[src/rtl/led_encoder_if.sv]
// Packet/LED signal bundle between the packet source, led_encoder and the pad driver.
`ifndef PACKET_SIZE
`define PACKET_SIZE 8
`endif

interface led_encoder_if #(
  parameter int W = `PACKET_SIZE
);
  logic [W-1:0] data;
  logic         led;
  logic         done;

  modport master (output data, input led, input done);
  modport slave  (input data, output led, output done);
endinterface

[src/rtl/led_encoder.sv]
// Serial optical-link framer: IDLE latch, START violation, Manchester data MSB first, STOP gap.
// Optional even-parity bit after the LSB when ENCODER_PARITY_EN is defined.
`ifndef PACKET_SIZE
`define PACKET_SIZE 8
`endif

module led_encoder #(
  parameter int PACKET_SIZE = `PACKET_SIZE,
  parameter int HALF_CYCLES = 1
) (
  input  logic          clock,
  input  logic          reset,
  led_encoder_if.slave  bus
);

`ifdef ENCODER_PARITY_EN
  localparam int NBITS = PACKET_SIZE + 1;
`else
  localparam int NBITS = PACKET_SIZE;
`endif
  localparam int HW = (HALF_CYCLES > 1) ? $clog2(HALF_CYCLES) : 1;
  localparam int BW = $clog2(NBITS + 1);

  typedef enum logic [1:0] {IDLE, START, DATA, STOP} state_t;

  state_t           r_state, w_state_nxt;
  logic [HW-1:0]    r_hcnt, w_hcnt_nxt;
  logic             r_phase, w_phase_nxt;
  logic [BW-1:0]    r_bcnt, w_bcnt_nxt;
  logic [NBITS-1:0] r_shreg, w_shreg_nxt;
  logic             r_led, w_led_nxt;
  logic             r_done, w_done_nxt;
  logic             w_half_end;
  logic [NBITS-1:0] w_latch;

`ifdef ENCODER_PARITY_EN
  assign w_latch = {bus.data, ^bus.data};
`else
  assign w_latch = bus.data;
`endif

  assign w_half_end = (r_hcnt == HW'(HALF_CYCLES - 1));

  always_comb begin
    w_state_nxt = r_state;
    w_hcnt_nxt  = r_hcnt;
    w_phase_nxt = r_phase;
    w_bcnt_nxt  = r_bcnt;
    w_shreg_nxt = r_shreg;
    w_done_nxt  = 1'b0;
    unique case (r_state)
      IDLE: begin
        w_state_nxt = START;
        w_shreg_nxt = w_latch;
        w_hcnt_nxt  = '0;
        w_phase_nxt = 1'b0;
        w_bcnt_nxt  = '0;
      end
      START, STOP: begin
        if (w_half_end) begin
          w_hcnt_nxt = '0;
          if (r_phase) begin
            w_phase_nxt = 1'b0;
            w_state_nxt = (r_state == START) ? DATA : IDLE;
            w_done_nxt  = (r_state == STOP);
          end else begin
            w_phase_nxt = 1'b1;
          end
        end else begin
          w_hcnt_nxt = r_hcnt + HW'(1);
        end
      end
      DATA: begin
        if (w_half_end) begin
          w_hcnt_nxt = '0;
          if (r_phase) begin
            // Second half done: advance to the next bit.
            w_phase_nxt = 1'b0;
            w_shreg_nxt = r_shreg << 1;
            if (r_bcnt == BW'(NBITS - 1)) begin
              w_bcnt_nxt  = '0;
              w_state_nxt = STOP;
            end else begin
              w_bcnt_nxt = r_bcnt + BW'(1);
            end
          end else begin
            w_phase_nxt = 1'b1;
          end
        end else begin
          w_hcnt_nxt = r_hcnt + BW'(0) + HW'(1);
        end
      end
      default: w_state_nxt = IDLE;
    endcase
  end

  // LED is registered, so it is computed from the state the next cycle will be in.
  always_comb begin
    w_led_nxt = 1'b0;
    unique case (w_state_nxt)
      START:   w_led_nxt = 1'b1;
      DATA:    w_led_nxt = w_shreg_nxt[NBITS-1] ^ w_phase_nxt;
      default: w_led_nxt = 1'b0;
    endcase
  end

  always_ff @(posedge clock or posedge reset) begin
    if (reset) begin
      r_state <= IDLE;
      r_hcnt  <= '0;
      r_phase <= 1'b0;
      r_bcnt  <= '0;
      r_shreg <= '0;
      r_led   <= 1'b0;
      r_done  <= 1'b0;
    end else begin
      r_state <= w_state_nxt;
      r_hcnt  <= w_hcnt_nxt;
      r_phase <= w_phase_nxt;
      r_bcnt  <= w_bcnt_nxt;
      r_shreg <= w_shreg_nxt;
      r_led   <= w_led_nxt;
      r_done  <= w_done_nxt;
    end
  end

  assign bus.led  = r_led;
  assign bus.done = r_done;

endmodule

[src/flat_wrapper.sv]
// flat-port wrapper written by rule: the top's interface ports become plain ports
module led_encoder_flat 
#(
  parameter int PACKET_SIZE = `PACKET_SIZE,
  parameter int HALF_CYCLES = 1
)
  (clock, reset, bus_data, bus_led, bus_done);
  led_encoder_if #(.W(8)) bus_i ();
  input  logic clock;
  input  logic reset;
  input wire logic [$bits(bus_i.data)-1:0] bus_data;
  output wire logic [$bits(bus_i.led)-1:0] bus_led;
  output wire logic [$bits(bus_i.done)-1:0] bus_done;
  assign bus_i.data = bus_data;
  assign bus_led = bus_i.led;
  assign bus_done = bus_i.done;
  led_encoder #(.PACKET_SIZE(PACKET_SIZE), .HALF_CYCLES(HALF_CYCLES)) u_core (.clock(clock), .reset(reset), .bus(bus_i));
endmodule
[config.mk]
export PLATFORM = ihp-sg13g2
export DESIGN_NAME = led_encoder_flat
export DESIGN_NICKNAME = d
export VERILOG_FILES = /design/src/rtl/led_encoder_if.sv /design/src/rtl/led_encoder.sv /design/src/flat_wrapper.sv
export SDC_FILE = /design/constraint.sdc
export NUM_CORES = 1
export LEC_CHECK = 0
export BUFFER_PORTS_ARGS = -buffer_cell sg13g2_buf_2
export CORE_MARGIN = 30
export CORE_UTILIZATION = 35
export DETAILED_ROUTE_END_ITERATION = 16
export PLACE_DENSITY = 0.52
export SLEW_MARGIN = 20
export SYNTH_ARGS = -nofsm -noshare
export SYNTH_HDL_FRONTEND = slang
export SYNTH_SLANG_ARGS = --single-unit
export TNS_END_PERCENT = 50
[constraint.sdc]
create_clock -name clock -period 1.4 [get_ports clock]
set_input_delay 0.28 -clock clock [delete_from_list [all_inputs] [get_ports clock]]
set_output_delay 0.28 -clock clock [all_outputs]
set_load 0.02 [all_outputs]
[ihp-sg13g2_excerpts/config.mk]
# From ihp-sg13g2/config.mk (excerpt)
# The design's config.mk overrides what is set with ?=.
export DONT_USE_CELLS += \
sg13g2_lgcp_1 \
sg13g2_sighold \
sg13g2_slgcp_1 \
sg13g2_dfrbp_2
export IO_PLACER_V ?= Metal2
export IO_PLACER_H ?= Metal3
export CORE_MARGIN ?= 17.5
export PLACE_DENSITY ?= 0.65
export MIN_ROUTING_LAYER    ?= Metal2
export MAX_ROUTING_LAYER    ?= Metal5
[ihp-sg13g2_excerpts/tech.lef]
# From ihp-sg13g2/lef/sg13g2_tech.lef (excerpt)
LAYER Metal2
  TYPE ROUTING ;
  DIRECTION VERTICAL ;
  PITCH 0.48 ;
  WIDTH 0.20 ;
END Metal2
LAYER Metal3
  TYPE ROUTING ;
  DIRECTION HORIZONTAL ;
  PITCH 0.42 ;
  WIDTH 0.20 ;
END Metal3
LAYER Metal4
  TYPE ROUTING ;
  DIRECTION VERTICAL ;
  PITCH 0.48 ;
  WIDTH 0.20 ;
END Metal4
LAYER Metal5
  TYPE ROUTING ;
  DIRECTION HORIZONTAL ;
  PITCH 0.42 ;
  WIDTH 0.20 ;
END Metal5
# From ihp-sg13g2/lef/sg13g2_stdcell.lef (excerpt)
SITE CoreSite
  CLASS CORE ;
  SIZE 0.48 BY 3.78 ;
END CoreSite
[ihp-sg13g2_excerpts/setRC.tcl]
# From ihp-sg13g2/setRC.tcl (excerpt)
# Resistance in kohm and capacitance in pF, per um of wire. Final timing uses extracted values instead.
set_layer_rc -layer Metal2 -resistance 2.53519E-03 -capacitance 1.69121E-04
set_layer_rc -layer Metal3 -resistance 1.54329E-03 -capacitance 1.82832E-04
set_layer_rc -layer Metal4 -resistance 6.31424E-04 -capacitance 1.66454E-04
set_layer_rc -layer Metal5 -resistance 6.84051E-04 -capacitance 8.57431E-05
set_wire_rc -signal -resistance 2.07259E-03 -capacitance 1.73072E-04
set_wire_rc -clock -resistance 2.48603E-03 -capacitance 1.44812E-04
[ihp-sg13g2_excerpts/cells.lib]
/* An excerpt, not the whole library; the values are those that the flow read. Cells: for some kinds
   of gate, the type with the most instances after synthesis (run 1). It also covers part of the
   worst setup path after layout (run 1). Some of that path's arcs have their delay table, in full.
   Further tables are examples, with their first few index points only. Everything else is left out.
   */
/* ihp-sg13g2/lib/sg13g2_stdcell_typ_1p20V_25C.lib */
library (sg13g2_stdcell_typ_1p20V_25C) {
  delay_model : table_lookup;
  capacitive_load_unit (1,pf);
  leakage_power_unit : "1pW";
  time_unit : "1ns";
  voltage_unit : "1V";
  nom_temperature : 25;
  nom_voltage : 1.2;
  operating_conditions (sg13g2_stdcell_typ_1p20V_25C) {
    process : 1;
    temperature : 25;
    voltage : 1.2;
  }
  power_lut_template (POWER_7x7ds1) {
    variable_1 : input_transition_time;
    variable_2 : total_output_net_capacitance;
  }
  lu_table_template (TIMING_DELAY_7x7ds1) {
    variable_1 : input_net_transition;
    variable_2 : total_output_net_capacitance;
  }
  power_lut_template (passive_POWER_7x1ds1) {
    variable_1 : input_transition_time;
  }
  cell (sg13g2_a22oi_1) {
    area : 10.8486;
    cell_leakage_power : 138.865;
    pin (Y) {
      direction : "output";
      function : "!((A1*A2)+(B1*B2))";
      internal_power () {
        related_pin : "B2";
        rise_power (POWER_7x7ds1) {
          index_1 ("0.0186, 0.0966");
          index_2 ("0.001, 0.0234");
          values ( \
            "0.00281697, 0.00308297", \
            "0.0025287, 0.00283682" \
          );
        }
      }
    }
    pin (A1) {
      direction : "input";
      capacitance : 0.00310361;
    }
    pin (A2) {
      direction : "input";
      capacitance : 0.00309569;
    }
    pin (B1) {
      direction : "input";
      capacitance : 0.00303787;
    }
    pin (B2) {
      direction : "input";
      capacitance : 0.00301539;
    }
  }
  cell (sg13g2_buf_1) {
    area : 7.2576;
    pin (X) {
      direction : "output";
      function : "A";
      timing () {
        related_pin : "A";
        timing_sense : positive_unate;
        timing_type : combinational;
        cell_rise (TIMING_DELAY_7x7ds1) {
          index_1 ("0.0186, 0.0966, 0.174, 0.3294, 0.6408, 1.263, 2.5074");
          index_2 ("0.001, 0.0234, 0.039, 0.0648, 0.108, 0.18, 0.3");
          values ( \
            "0.0497009, 0.115315, 0.158891, 0.230819, 0.350969, 0.551218, 0.884669", \
            "0.0829743, 0.149228, 0.192875, 0.26469, 0.385024, 0.585176, 0.91895", \
            "0.103788, 0.170779, 0.214343, 0.286279, 0.406452, 0.606907, 0.940268", \
            "0.132908, 0.202704, 0.246186, 0.317797, 0.437829, 0.63809, 0.971759", \
            "0.172056, 0.249008, 0.292117, 0.363637, 0.483223, 0.683356, 1.01661", \
            "0.224761, 0.315172, 0.358203, 0.429152, 0.5489, 0.747993, 1.08054", \
            "0.295565, 0.406667, 0.45348, 0.525325, 0.64542, 0.845755, 1.1786" \
          );
        }
      }
    }
    pin (A) {
      direction : "input";
      capacitance : 0.00226339;
    }
  }
  cell (sg13g2_dfrbpq_1) {
    area : 48.9888;
    cell_leakage_power : 510.516;
    pin (Q) {
      direction : "output";
      function : "IQ";
    }
    pin (CLK) {
      direction : "input";
      capacitance : 0.00276968;
      internal_power () {
        rise_power (passive_POWER_7x1ds1) {
          index_1 ("0.0186, 0.0966, 0.174");
          values ( \
            "0.0110468, 0.0106605, 0.0106869" \
          );
        }
      }
    }
    pin (D) {
      direction : "input";
      capacitance : 0.00141962;
    }
    pin (RESET_B) {
      direction : "input";
      capacitance : 0.00508666;
    }
    ff (IQ,IQN) {
      clear : "RESET_B'";
      clocked_on : "CLK";
      next_state : "D";
    }
  }
  cell (sg13g2_inv_1) {
    area : 5.4432;
    pin (Y) {
      direction : "output";
      function : "!(A)";
      timing () {
        related_pin : "A";
        timing_sense : negative_unate;
        timing_type : combinational;
        cell_rise (TIMING_DELAY_7x7ds1) {
          index_1 ("0.0186, 0.0966, 0.174, 0.3294, 0.6408, 1.263, 2.5074");
          index_2 ("0.001, 0.0234, 0.039, 0.0648, 0.108, 0.18, 0.3");
          values ( \
            "0.0205647, 0.0848969, 0.128137, 0.199515, 0.318905, 0.518173, 0.849492", \
            "0.0398334, 0.127379, 0.172342, 0.243951, 0.363448, 0.563548, 0.894211", \
            "0.0494593, 0.16103, 0.211237, 0.285953, 0.405855, 0.604919, 0.93662", \
            "0.06145, 0.213087, 0.276414, 0.363301, 0.491278, 0.693125, 1.02497", \
            "0.0755205, 0.288689, 0.374069, 0.487653, 0.64212, 0.86334, 1.20383", \
            "0.0904964, 0.386189, 0.508826, 0.663145, 0.869187, 1.1435, 1.52963", \
            "0.103076, 0.507299, 0.680755, 0.904929, 1.19043, 1.56201, 2.05537" \
          );
        }
      }
    }
    pin (A) {
      direction : "input";
      capacitance : 0.00286745;
    }
  }
  cell (sg13g2_nand2_1) {
    area : 7.2576;
    cell_leakage_power : 81.2456;
    pin (Y) {
      direction : "output";
      function : "!(A*B)";
    }
    pin (A) {
      direction : "input";
      capacitance : 0.00288593;
    }
    pin (B) {
      direction : "input";
      capacitance : 0.00297812;
    }
  }
  cell (sg13g2_nor2_1) {
    area : 7.2576;
    cell_leakage_power : 82.9235;
    pin (Y) {
      direction : "output";
      function : "!(A+B)";
    }
    pin (A) {
      direction : "input";
      capacitance : 0.00304068;
    }
    pin (B) {
      direction : "input";
      capacitance : 0.00291906;
    }
  }
  cell (sg13g2_o21ai_1) {
    area : 9.072;
    cell_leakage_power : 126.64;
    pin (Y) {
      direction : "output";
      function : "!((A1+A2)*B1)";
    }
    pin (A1) {
      direction : "input";
      capacitance : 0.00337155;
    }
    pin (A2) {
      direction : "input";
      capacitance : 0.0033406;
    }
    pin (B1) {
      direction : "input";
      capacitance : 0.00320963;
    }
  }
}
======== Cells and area after synthesis (run 1), for the excerpt's cell types ========
instances and area
  cell              count  area (µm²)
  dfrbpq_1          17     832.8
  a22oi_1           15     162.7
  o21ai_1           10     90.7
  nor2_1            7      50.8
  nand2_1           5      36.3
  inv_1             3      16.3
  other types (19)  30     373.8
  total             87     1563.4

======== Slew, load and delay along the final worst setup path (run 1) ========
Loads are pin plus wire capacitance. Wire resistance can move a delay away from a plain table lookup.
start of the path
  path type ............................... register to register
  clock arrival at the launching flip-flop .. 0.1857 ns
arc by arc
  cell      timing arc  edge in and out  wire delay to the input (ns)  input transition (ns)  load (pF)  arc delay (ns)
  dfrbpq_1  CLK to Q    rise to fall     0.0000                        0.0547                 0.0374     0.2575
  inv_1     A to Y      fall to rise     0.0004                        0.1198                 0.0325     0.1643
  buf_1     A to X      rise to rise     0.0005                        0.1463                 0.0388     0.2055
  nor2_1    A to Y      rise to fall     0.0004                        0.1636                 0.0061     0.0848
  a221oi_1  B2 to Y     fall to rise     0.0001                        0.0548                 0.0024     0.1334
at the end point
  arrival ................................. 1.0326 ns
  required time ........................... 1.4467 ns
  setup slack ............................. 0.4141 ns

==> metrics.md, run 1 <==
| Metric | Value |
|---|---|
| Status | complete, no violations |
| CTS Buf Count | 5 |
| Tcrit/Tclk final | 70.4% |
| Overflow after GRT | 0 |
| P_leak | 0.166 µW |
| Die Y | 127 µm |
| # H-tree levels | 2 |
| CTS tree | built |
| Hold Crit Class | primary input to flop |
| Die X | 127 µm |
| FILL cells | 279 |
| Vias per cell | 6.40 |
| Boundary Pins | 12 |
| Worst-margin pin slew | 0.166 ns |
| Synth Area per Inst | 18.0 µm² |
| Tapcell Cnt | 0 |
| Synthesized flop and latch total | 17 |
| # diodes | 0 |
| Core Footprint | 0.00426 mm² |
| Global-route wire length before repair | 4440 µm |
| Initial antenna violation count | 0 |
| DRT Pass-1 Iters | 4 |
| Family with the most delay on the worst path | buffers and inverters |
| Setup violators final | 0 |
| Critical path class | flop to flop |
| Slowest stage delay, CP | 0.26 ns |
| Pwr Total | 866 µW |
| Final min period | 0.986 ns |
| Pwr per Cell Area | 511 mW/mm² |
| Area leader, netlist | dfrbpq_1 |
| Max-slew violation count | 0 |
| Clk_skew | 0.00661 ns |
| Distinct cells, synth | 25 |
| Cell Area, Synth | 0.00156 mm² |
| CTS sink count | 17 |
| Setup TNS | 0 ns |
| Vias | 710 |
| HPWL after DPL | 2080 µm |
| CP arrival | 1.03 ns |
| Detailed-route DRC error count | 0 |
| WL/cell | 25.2 µm |
| Gr usage total | 2.57% |
| Crit path max fanout | 8 |
| Final hold vios | 0 |
| Max_cap viols | 0 |
| Ratio of cells with drive above 1 in the final layout | 19.8% |
| Type of origin of the critical path | flop |
| Slowest CP cell | dfrbpq_1 |
| Buf/Inv on CP | 2 |
| Initial drt markers | 39 |
| CP Capture Type | flop |
| Sequential cell area | 833 µm² |
| Total Wirelength | 2800 µm |
| Post-CTS Resized | 0 |
| Vias in the first global route | 749 |
| RD Place Congestion | 0.475 |
| Syn-to-layout area delta | 8.47% |
| Final #Nets | 120 |
| Clock Pin Slew Worst Setup and Hold Paths | 0.05 ns |
| Net Count, Synth | 97 |
| Hold bufs inserted after CTS | 0 |
| RSZ-0062 raised after global routing | false |
| Max-fanout violation count | 0 |
| Register area share after synthesis | 53.3% |
| Setup Buffers After CTS | 0 |
| Slew headroom | 93.4% |
| Skew-Pair Late Insertion Delay | 0.19 ns |
| Critical path cell sequence | inv_1 -> buf_1 -> nor2_1 -> a221oi_1 |
| IO buf count | 11 |
| Max Fclk | 1.01 GHz |
| Root Buffer | buf_2 |
| YS warnings | 1 |
| Die area | 0.0161 mm² |
| Synth top area share | 53.3% |
| Footprint of the multi-input gates | 602 µm² |
| Bufs on Longest Clock Path | 2 |
| Largest net degree at the start of global routing | 9 |
| Data required, critical path | 1.45 ns |
| FP Rows | 17 |
| Initial core utilization | 36.7% |
| Peak supply drop | 2.29 mV |
| Final ANT Viol Nets | 0 |
| Syn Inst Count | 87 |
| Top post-synthesis cells by area | dfrbpq_1 53%, a22oi_1 10%, o21ai_1 5.8%, nor2_1 3.2%, buf_16 2.9% |
[cell type report]
cell class | instances | share of cell area (%)
timing repair buffer | 20 | 9.95
clock inverter | 3 | 0.963
multi-input combinational | 61 | 35.5
clock buffer | 5 | 2.67
sequential | 17 | 49.1
inverter | 5 | 1.82
[kinds of logic (layout without fill, tap and decap cells)]
| logic type | count (synthesis) | after routing | synth area share (%) |
|---|---|---|---|
| AO/OA/AOI/OAI | 31 | 31 | 20.3 |
| AND/OR/NAND/NOR | 28 | 28 | 16.1 |
| flip-flops | 17 | 17 | 53.3 |
| buffers and inverters | 9 | 33 | 8.24 |
| XOR/XNOR | 1 | 1 | 0.928 |
| multiplexers | 1 | 1 | 1.16 |
[synthesized netlist by cell type]
cell type / instances
buf_16: 1
a221oi_1: 1
buf_4: 2
nor4_1: 1
nor2_1: 7
and3_1: 1
nand3_1: 1
a21o_1: 1
xnor2_1: 1
o21ai_1: 10
nor2b_1: 2
mux2_1: 1
nor2b_2: 1
inv_2: 2
nor2_2: 1
and2_1: 4
a22oi_1: 15
nand2_1: 5
buf_8: 1
dfrbpq_1: 17
nand2b_1: 2
nand4_1: 1
or3_1: 2
a21oi_1: 4
inv_1: 3
[worst min-delay path, cell delays in order]
cell and delay [ns]:
buf_2 0.06, nand2_1 0.03, o21ai_1 0.05
[per-layer routing]
| metal | share of wire, % | vias up | wire length, µm | GRT usage (%) |
|---|---|---|---|---|
| Metal4 | 0.79 | 0 | 22 | 0 |
| Metal2 | 52 | 327 | 1440 | 6.21 |
| Metal3 | 48 | 8 | 1330 | 4.27 |
| Metal5 | 0 | - | 0 | 0 |
| Metal1 | - | 375 | - | - |
[report_power, final]
part / total [µW] / internal, µW / switching, µW
clock: 187 / 77.3 / 110
combinational: 25.9 / 12.9 / 13.0
sequential: 653 / 648 / 4.99
[metrics by stage]
step | util (%) | instances | hold slack, ns | instance area, µm² | setup slack [ns]
detailed placement | 38.4 | 103 | 0.271 | 1630 | 0.447
global route | 39.9 | 111 | 0.250 | 1700 | 0.331
finish | 39.9 | 111 | 0.263 | 1700 | 0.414
global placement | 38.4 | 103 | 0.265 | 1630 | 0.437
floorplan | - | 87 | 0.254 | 1560 | 0.645
CTS | 39.9 | 111 | 0.255 | 1700 | 0.424
[flip-flops by register name, indices dropped and copies added (netlist names)]
name,count
u_core.bus.done,1
u_core.bus.led,1
u_core.r_bcnt,4
u_core.r_phase,1
u_core.r_shreg,8
u_core.r_state,2
[worst paths after layout]
check,from,to,slack [ns],cells after the start
setup / recovery,u_core.r_state[1],u_core.bus.led,0.41,4
hold / removal,bus_data[0],u_core.r_shreg[0],0.26,3
setup reg to reg,u_core.r_state[1],u_core.bus.led,0.41,4
hold reg to reg,u_core.r_bcnt[3],u_core.r_bcnt[3],0.29,1
max in group asynchronous,reset,u_core.r_shreg[7],0.75,3
min in group asynchronous,reset,u_core.bus.done,0.41,2
[layout by cell type (no fill, tap or decap), types with 4 or more instances in the layout]
master / Yosys / routed
inv_1: 3 / 6
a21oi_1: 4 / 4
buf_1: 0 / 7
nand2_1: 5 / 5
nor2_1: 7 / 7
dfrbpq_1: 17 / 17
o21ai_1: 10 / 10
buf_2: 0 / 18
and2_1: 4 / 4
a22oi_1: 15 / 15
No activity file was read; power rests on OpenSTA's default activity.
==> run 2: changes to the inputs <==
--- a/config.mk
+++ b/config.mk
@@ -5,11 +5,12 @@
 export SDC_FILE = /design/constraint.sdc
 export NUM_CORES = 1
 export LEC_CHECK = 0
+export ABC_AREA = 1
 export BUFFER_PORTS_ARGS = -buffer_cell sg13g2_buf_2
 export CORE_MARGIN = 30
 export CORE_UTILIZATION = 35
 export DETAILED_ROUTE_END_ITERATION = 16
-export PLACE_DENSITY = 0.52
+export PLACE_DENSITY = 0.54
 export SLEW_MARGIN = 20
 export SYNTH_ARGS = -nofsm -noshare
 export SYNTH_HDL_FRONTEND = slang
==> constraint.sdc (replaced) <==
create_clock -name clock -period 0.8 [get_ports clock]
set_input_delay 0.16 -clock clock [delete_from_list [all_inputs] [get_ports clock]]
set_output_delay 0.16 -clock clock [all_outputs]
set_load 0.02 [all_outputs]
==> run 2 against run 1 <==
  * Sequential power is 75% higher
  * Synthesized cell count is 4.6% higher
  * Count of clock-buffer cells in the layout stayed put
  * Global-route usage is 0.22 points lower
  * Sequential share of layout area is 1.3 points lower
  * Cell area is 3.4% higher
  * Combinational power is 71% higher
  * Area after synthesis is 8.0% lower
  * Non-clock buffer count is 7 higher
  * Final cell count is 14% higher
==> metrics.md, run 2 <==
| Metric | Value |
|---|---|
| Status | complete, no violations |
| Ratio of cells with drive above 1 in the final layout | 31.0% (+11 points) |
| Register area share after synthesis | 57.9% (+4.6 points) |
| Final ANT Viol Nets | 0 (unchanged) |
| Tapcell Cnt | 0 (unchanged) |
| Synth top area share | 57.9% (+4.6 points) |
| Register share of total power | 75.5% (about the same) |
| FP Rows | 16 (-1) |
| Distinct cells, synth | 14 (-44%) |
| # diodes | 0 (unchanged) |
| RD Place Congestion | 0.473 (-0.61%) |
| Worst-margin pin slew | 0.141 ns (-0.0252 ns) |
| Peak supply drop | 3.88 mV (+69%) |
| Net Count, Synth | 101 (+4.1%) |
| Global-route wire length before repair | 4000 µm (-9.9%) |
| Syn Inst Count | 91 (+4.6%) |
| Clk_skew | 0.00620 ns (-0.000410 ns) |
| Most frequent cells in the layout | 23 x nand2_1, 20 x buf_2, 14 x dfrbpq_1, 13 x inv_1, 11 x buf_1 |
| Tcrit/Tclk final | 95.7% (+25 points) |
| WL/cell | 19.3 µm (-23%) |
| Fin util | 45.4% (+5.6 points) |
| Max FFs per register | 8 (unchanged) |
| Die Y | 124 µm (-2.2%) |
| Final hold vios | 0 (unchanged) |
| Gr usage total | 2.35% (-0.22 points) |
| DRT Pass-1 Iters | 2 (-2) |
| Worst hold slack | 0.130 ns (-0.133 ns) |
| Vias in the first global route | 675 (-9.9%) |
| NetSw | 219 µW (+71%) |
| FILL cells | 242 (-13%) |
| Data required, critical path | 0.86 ns (-0.59 ns) |
| Top post-synthesis cells by area | dfrbpq_1 58%, nand2_1 12%, nor2_1 6.1%, a22oi_1 4.5%, inv_1 3.8% |
| Synth Area per Inst | 15.8 µm² (-12%) |
| Max-slew violation count | 0 (unchanged) |
| Synth cell count leaders | 23 x nand2_1, 17 x dfrbpq_1, 12 x nor2_1 |
| Initial drt markers | 24 (-38%) |
| XOR/XNOR Fraction of Synth Area | 0% (-0.93 points) |
| Detailed-route DRC error count | 0 (unchanged) |
| Initial antenna violation count | 0 (unchanged) |
| Die X | 124 µm (-2.2%) |
| Area leader, netlist | dfrbpq_1 |
| Area fraction in compound gates after synthesis | 10.6% (-9.7 points) |
| Post-DP Area | 0.00165 mm² (+0.67%) |
| Root Buffer | buf_2 |
| IO buf count | 11 (unchanged) |
| Die area | 0.0154 mm² (-4.3%) |
| Main combinational cell family by area after synthesis | simple AND/OR/NAND/NOR gates |
| Final #Nets | 135 (+13%) |
| Skew-Pair Late Insertion Delay | 0.19 ns (about the same) |
| CP arrival | 0.82 ns (-0.21 ns) |
| Commonest non-fill, non-tap cell in the layout | nand2_1 |
| Bufs on Longest Clock Path | 2 (unchanged) |
| Hold bufs inserted after CTS | 0 (unchanged) |
| Max-fanout violation count | 0 (unchanged) |
| Synthesized flop and latch total | 17 (unchanged) |
| Net Sw Frac | 14.5% (-0.28 points) |
| Slowest CP cell | dfrbpq_2 |
| Sequential cell area | 838 µm² (+0.65%) |
| Critical path class | flop to flop |
| Reg with most FFs | u_core.r_shreg |
| # H-tree levels | 2 (unchanged) |
| Clock Pin Slew Worst Setup and Hold Paths | 0.06 ns (about the same) |
| RSZ-0062 raised after global routing | true |
| Internal | 1290 µW (+75%) |
| Pwr per Cell Area | 861 mW/mm² (+69%) |
| Footprint of the multi-input gates | 537 µm² (-11%) |
| Boundary Pins | 12 (unchanged) |
| Slew headroom | 94.4% (+1.0 points) |
| CTS tree | built |
| Area share of and/or/nand/nor cells after synthesis | 25.5% (+9.3 points) |
| Crit path max fanout | 7 (-1) |
| Largest net degree at the start of global routing | 9 (unchanged) |
| Final min period | 0.766 ns (-0.220 ns) |
| Comb pwr share | 2.9% (about the same) |
| Overflow after GRT | 0 (unchanged) |
| Vias per cell | 4.97 (-22%) |
| HPWL after DPL | 1900 µm (-8.8%) |
| Slowest stage delay, CP | 0.23 ns (-0.03 ns) |
| Hold Crit Class | primary input to flop |
| Type of origin of the critical path | flop |
| Cell Area, Synth | 0.00144 mm² (-8.0%) |
| Syn-to-layout area delta | 21.9% |
| Clock share of power | 21.6% (about the same) |
| P_leak | 0.138 µW (-17%) |
| Top flop regs | u_core.r_shreg (8), u_core.r_bcnt (4), u_core.r_state (2) |
| Vias | 626 (-12%) |
| YS warnings | 1 (unchanged) |
| Most numerous cell in the Yosys netlist | nand2_1 |
| CTS Buf Count | 5 (unchanged) |
| CP Capture Type | flop |
| Total Wirelength | 2430 µm (-13%) |
| Max Fclk | 1.31 GHz (+29%) |
| Main synth FF type | dfrbpq_1 |
| Initial core utilization | 37.3% (+0.52 points) |
| Setup violators final | 0 (unchanged) |
| Post-synthesis mux area share | 0% (-1.2 points) |
| CTS sink count | 17 (unchanged) |
| Critical path cell sequence | inv_4 -> nand2_2 -> nor2_2 -> inv_1 -> o21ai_1 |
| Final instance area | 0.00175 mm² (+3.4%) |
| Max_cap viols | 0 (unchanged) |
| Core Footprint | 0.00386 mm² (-9.3%) |
run 2: changes by cell type in the layout (fill, tap and decap cells not counted), moves of 3 or more:
| cell | previous run | this run |
|---|---|---|
| o21ai_1 | 10 | 4 |
| and2_1 | 4 | 0 |
| nor2_2 | 1 | 6 |
| inv_1 | 6 | 13 |
| buf_1 | 7 | 11 |
| inv_4 | 0 | 3 |
| dfrbpq_2 | 0 | 3 |
| dfrbpq_1 | 17 | 14 |
| a22oi_1 | 15 | 6 |
| nand2_2 | 0 | 4 |
| nand2_1 | 5 | 23 |
run 2: power by group through the flow:
stage	Sequential, µW	Clock [µW]	Combinational [µW]
2_1_floorplan	1160	0	18.8
3_3_place_gp	1160	0	45.0
3_5_place_dp	1160	0	44.3
4_1_cts	1140	340	44.9
5_1_grt	1140	379	50.0
6_report	1140	326	44.2
run 2: repair_timing:
item | 4_1_cts | 5_1_grt
setup endpoints to repair | 10 | 10
setup buffers | 0 | 3
hold endpoints to repair | 0 | 0
pin swaps | 0 | 2
resized for setup | 3 | 5
run 2: critical path, delay by kind of cell, from the launching register on:
kind            cells  cell delay (ns)
buf+inv             2             0.10
compound gates      1             0.09
simple gates        2             0.22
flops               1             0.23
run 2: metal layers:
metal,global-route usage [%],wire (µm)
Metal4,0,0
Metal3,3.88,987
Metal2,5.73,1440
Metal5,0,0
run 2: path summary, 6_finish.rpt:
kind,depth (start not counted),to,from,slack [ns]
worst max-delay path,5,u_core.r_shreg[1],u_core.r_state[0],0.03
worst max register to register,5,u_core.r_shreg[1],u_core.r_state[0],0.03
max in group asynchronous,3,u_core.r_shreg[7],reset,0.40
min in group asynchronous,2,u_core.r_shreg[0],reset,0.20
worst min-delay path,3,u_core.r_shreg[0],bus_data[0],0.13
worst min register to register,2,u_core.r_bcnt[3],u_core.r_bcnt[3],0.28
run 2: area by class of cell:
cell class | count | area share [%]
flip-flops and latches | 17 | 47.8
multi-input cells | 61 | 30.6
repair buffers | 27 | 13.1
inverters | 13 | 4.96
clock buffers | 5 | 2.59
clock inverters | 3 | 0.931
run 2: cells by family after synthesis:
logic type	after synthesis
compound gates	15
flops	17
simple gates	46
buf+inv	13
run 2: through the flow:
step	total power, µW	setup TNS, ns	setup WS, ns	instances
floorplan	1170	0	0.0406	91
global placement	1200	-0.00704	-0.00393	115
detailed placement	1200	-0.131	-0.0249	115
CTS	1520	0	0.0166	123
global route	1570	-0.126	-0.0250	126
finish	1510	0	0.0344	126
==> run 3: changes to the inputs <==
--- a/config.mk
+++ b/config.mk
@@ -11,6 +11,7 @@
 export CORE_UTILIZATION = 35
 export DETAILED_ROUTE_END_ITERATION = 16
 export PLACE_DENSITY = 0.54
+export RECOVER_POWER = 100
 export SLEW_MARGIN = 20
 export SYNTH_ARGS = -nofsm -noshare
 export SYNTH_HDL_FRONTEND = slang
==> run 3 against run 2 <==
  * Final cell count is the same
  * Critical path type unchanged
  * Flip-flop and latch count stayed put
  * Combinational power shrank 4%
  * Highest routed layer unchanged
  * Die area is the same
  * Largest cell class unchanged
  * Worst hold slack improved by 0.0024 ns
  * Power shrank 0.19%
==> metrics.md, run 3 (synthesis results as in run 2) <==
| Metric | Value |
|---|---|
| Final #Nets | 135 (unchanged) |
| FP Rows | 16 (unchanged) |
| Final ANT Viol Nets | 0 (unchanged) |
| Commonest non-fill, non-tap cell in the layout | nand2_1 |
| Slew headroom | 91.0% (-3.4 points) |
| RSZ-0062 raised after global routing | true |
| Final hold vios | 0 (unchanged) |
| Reg-to-Reg End | u_core.r_shreg[1] |
| Ratio of cells with drive above 1 in the final layout | 27.0% (-4.0 points) |
| Pwr per Cell Area | 865 mW/mm² (+0.43%) |
| Peak supply drop | 4.26 mV (+9.7%) |
| Clock Pin Slew Worst Setup and Hold Paths | 0.06 ns (about the same) |
| HPWL after DPL | 1900 µm (unchanged) |
| Vias per cell | 5.00 (+0.64%) |
| Setup violators final | 0 (unchanged) |
| Die area | 0.0154 mm² (unchanged) |
| Max FFs per register | 8 (unchanged) |
| Vias in the first global route | 675 (unchanged) |
| Vias | 630 (+0.64%) |
| Tcrit/Tclk final | 95.6% (about the same) |
| Detailed-route DRC error count | 0 (unchanged) |
| Largest net degree at the start of global routing | 9 (unchanged) |
| Slowest CP cell | dfrbpq_2 |
| # H-tree levels | 2 (unchanged) |
| Hold bufs inserted after CTS | 0 (unchanged) |
| Max Fclk | 1.31 GHz (about the same) |
| Global-route wire length before repair | 4000 µm (unchanged) |
| Net Sw Frac | 14.4% (-0.056 points) |
| DRT Pass-1 Iters | 2 (unchanged) |
| Buf/Inv on CP | 2 (unchanged) |
| Hold Path Cell Cnt | 3 (unchanged) |
| Root Buffer | buf_2 |
| Data required, critical path | 0.86 ns (about the same) |
| CTS tree | built |
| CP Depth | 5 (unchanged) |
| Worst-margin pin slew | 0.226 ns (+0.0849 ns) |
| Die Y | 124 µm (unchanged) |
| Final min period | 0.765 ns (-0.000536 ns) |
| Reg with most FFs | u_core.r_shreg |
| Final worst slack | 0.0350 ns (+0.000536 ns) |
| Hold Path End | u_core.r_shreg[0] |
| Post-DP Area | 0.00165 mm² (unchanged) |
| Final instance area | 0.00174 mm² (-0.62%) |
| Post-Place Cells | 115 (unchanged) |
| Clock share of power | 21.6% (about the same) |
| Worst hold slack | 0.133 ns (+0.00238 ns) |
| Setup TNS | 0 ns (unchanged) |
| R2R setup slack | 0.03 ns (about the same) |
| Clk_skew | 0.00523 ns (-0.000973 ns) |
| Initial drt markers | 25 (+4.2%) |
| Path depth of the worst reg2reg path | 5 (unchanged) |
| Die X | 124 µm (unchanged) |
| CP Capture Type | flop |
| Total Wirelength | 2440 µm (+0.45%) |
| Gr usage total | 2.35% (unchanged) |
| Skew-Pair Late Insertion Delay | 0.19 ns (about the same) |
| Type of origin of the critical path | flop |
| RD Place Congestion | 0.473 (unchanged) |
| CP arrival | 0.82 ns (about the same) |
| Initial core utilization | 37.3% (unchanged) |
| Critical path class | flop to flop |
| DP Worst Slack | -0.0249 ns (unchanged) |
| Overflow after GRT | 0 (unchanged) |
| Initial antenna violation count | 0 (unchanged) |
| IO buf count | 11 (unchanged) |
| Max-slew violation count | 0 (unchanged) |
| Most frequent cells in the layout | 23 x nand2_1, 16 x buf_2, 15 x buf_1, 14 x dfrbpq_1, 13 x inv_1 |
| Hold Crit Class | primary input to flop |
| WL/cell | 19.4 µm (+0.45%) |
| Status | complete, no violations |
| Comb pwr share | 2.8% (about the same) |
| Slowest stage delay, CP | 0.23 ns (about the same) |
| Critical path cell sequence | inv_4 -> nand2_2 -> nor2_2 -> inv_1 -> o21ai_1 |
| Family with the most delay on the worst path | flip-flops |
| Max-fanout violation count | 0 (unchanged) |
| Internal | 1290 µW (-0.13%) |
| P_leak | 0.138 µW (-0.27%) |
| Top flop regs | u_core.r_shreg (8), u_core.r_bcnt (4), u_core.r_state (2) |
| Max_cap viols | 0 (unchanged) |
| Min-delay src | bus_data[0] |
| Final Non-Filler Cells | 126 (unchanged) |
| CTS sink count | 17 (unchanged) |
| Reg-to-Reg Start | u_core.r_state[0] |
| NetSw | 217 µW (-0.58%) |
| # diodes | 0 (unchanged) |
| Crit path max fanout | 7 (unchanged) |
| Boundary Pins | 12 (unchanged) |
| Core Footprint | 0.00386 mm² (unchanged) |
| Tapcell Cnt | 0 (unchanged) |
| Bufs on Longest Clock Path | 2 (unchanged) |
| Syn-to-layout area delta | 21.2% |
| Register share of total power | 75.6% (about the same) |
| CTS Buf Count | 5 (unchanged) |
-- run 3: power groups by stage --
stage | logic, µW | clock network (µW) | registers (µW)
6_report | 42.3 | 325 | 1140
5_1_grt | 48.4 | 379 | 1140
4_1_cts | 44.9 | 340 | 1140
3_5_place_dp | 44.3 | 0 | 1160
3_3_place_gp | 45.0 | 0 | 1160
2_1_floorplan | 18.8 | 0 | 1160
-- run 3: how the worst max path moves through the flow --
stage	from	to
4_1_cts	u_core.r_state[1]	u_core.r_shreg[4]
5_1_grt	u_core.r_phase	u_core.r_bcnt[2]
2_1_floorplan	u_core.r_state[0]	u_core.bus.led
6_report	u_core.r_state[0]	u_core.r_shreg[1]
3_3_place_gp	u_core.r_phase	u_core.r_bcnt[2]
3_5_place_dp	u_core.r_state[1]	u_core.r_shreg[4]
-- run 3: final cells by class --
class	instances	area [µm²]
clock buffer	5	45.4
fill	246	2120
multi-input combinational	61	533
clock inverter	3	16.3
sequential	17	838
inverter	13	87.1
timing repair buffer	27	223
-- run 3: worst reg2reg max path: stages, from the launching register on --
cell	delay (ns)
dfrbpq_2	0.23
inv_4	0.04
nand2_2	0.08
nor2_2	0.14
inv_1	0.06
o21ai_1	0.09
-- run 3: layer usage --
| metal | GRT usage (%) | vias to the layer above | routed length (µm) |
|---|---|---|---|
| Metal2 | 5.73 | 261 | 1450 |
| Metal1 | - | 369 | - |
| Metal3 | 3.88 | 0 | 990 |
| Metal5 | 0 | - | 0 |
| Metal4 | 0 | 0 | 0 |
-- run 3: what timing repair did --
item                                    in CTS  in global routing
setup buffers                                0                  3
cloned                                       0                  0
pin swaps                                    0                  2
gates resized for setup                      3                  5
endpoints found under the setup margin      10                 10
-- run 3: through the flow --
stage               util (%)  total power, µW
detailed placement      42.6             1200
global placement        42.6             1200
CTS                     44.4             1520
floorplan                  -             1170
finish                  45.2             1510
global route            45.2             1570
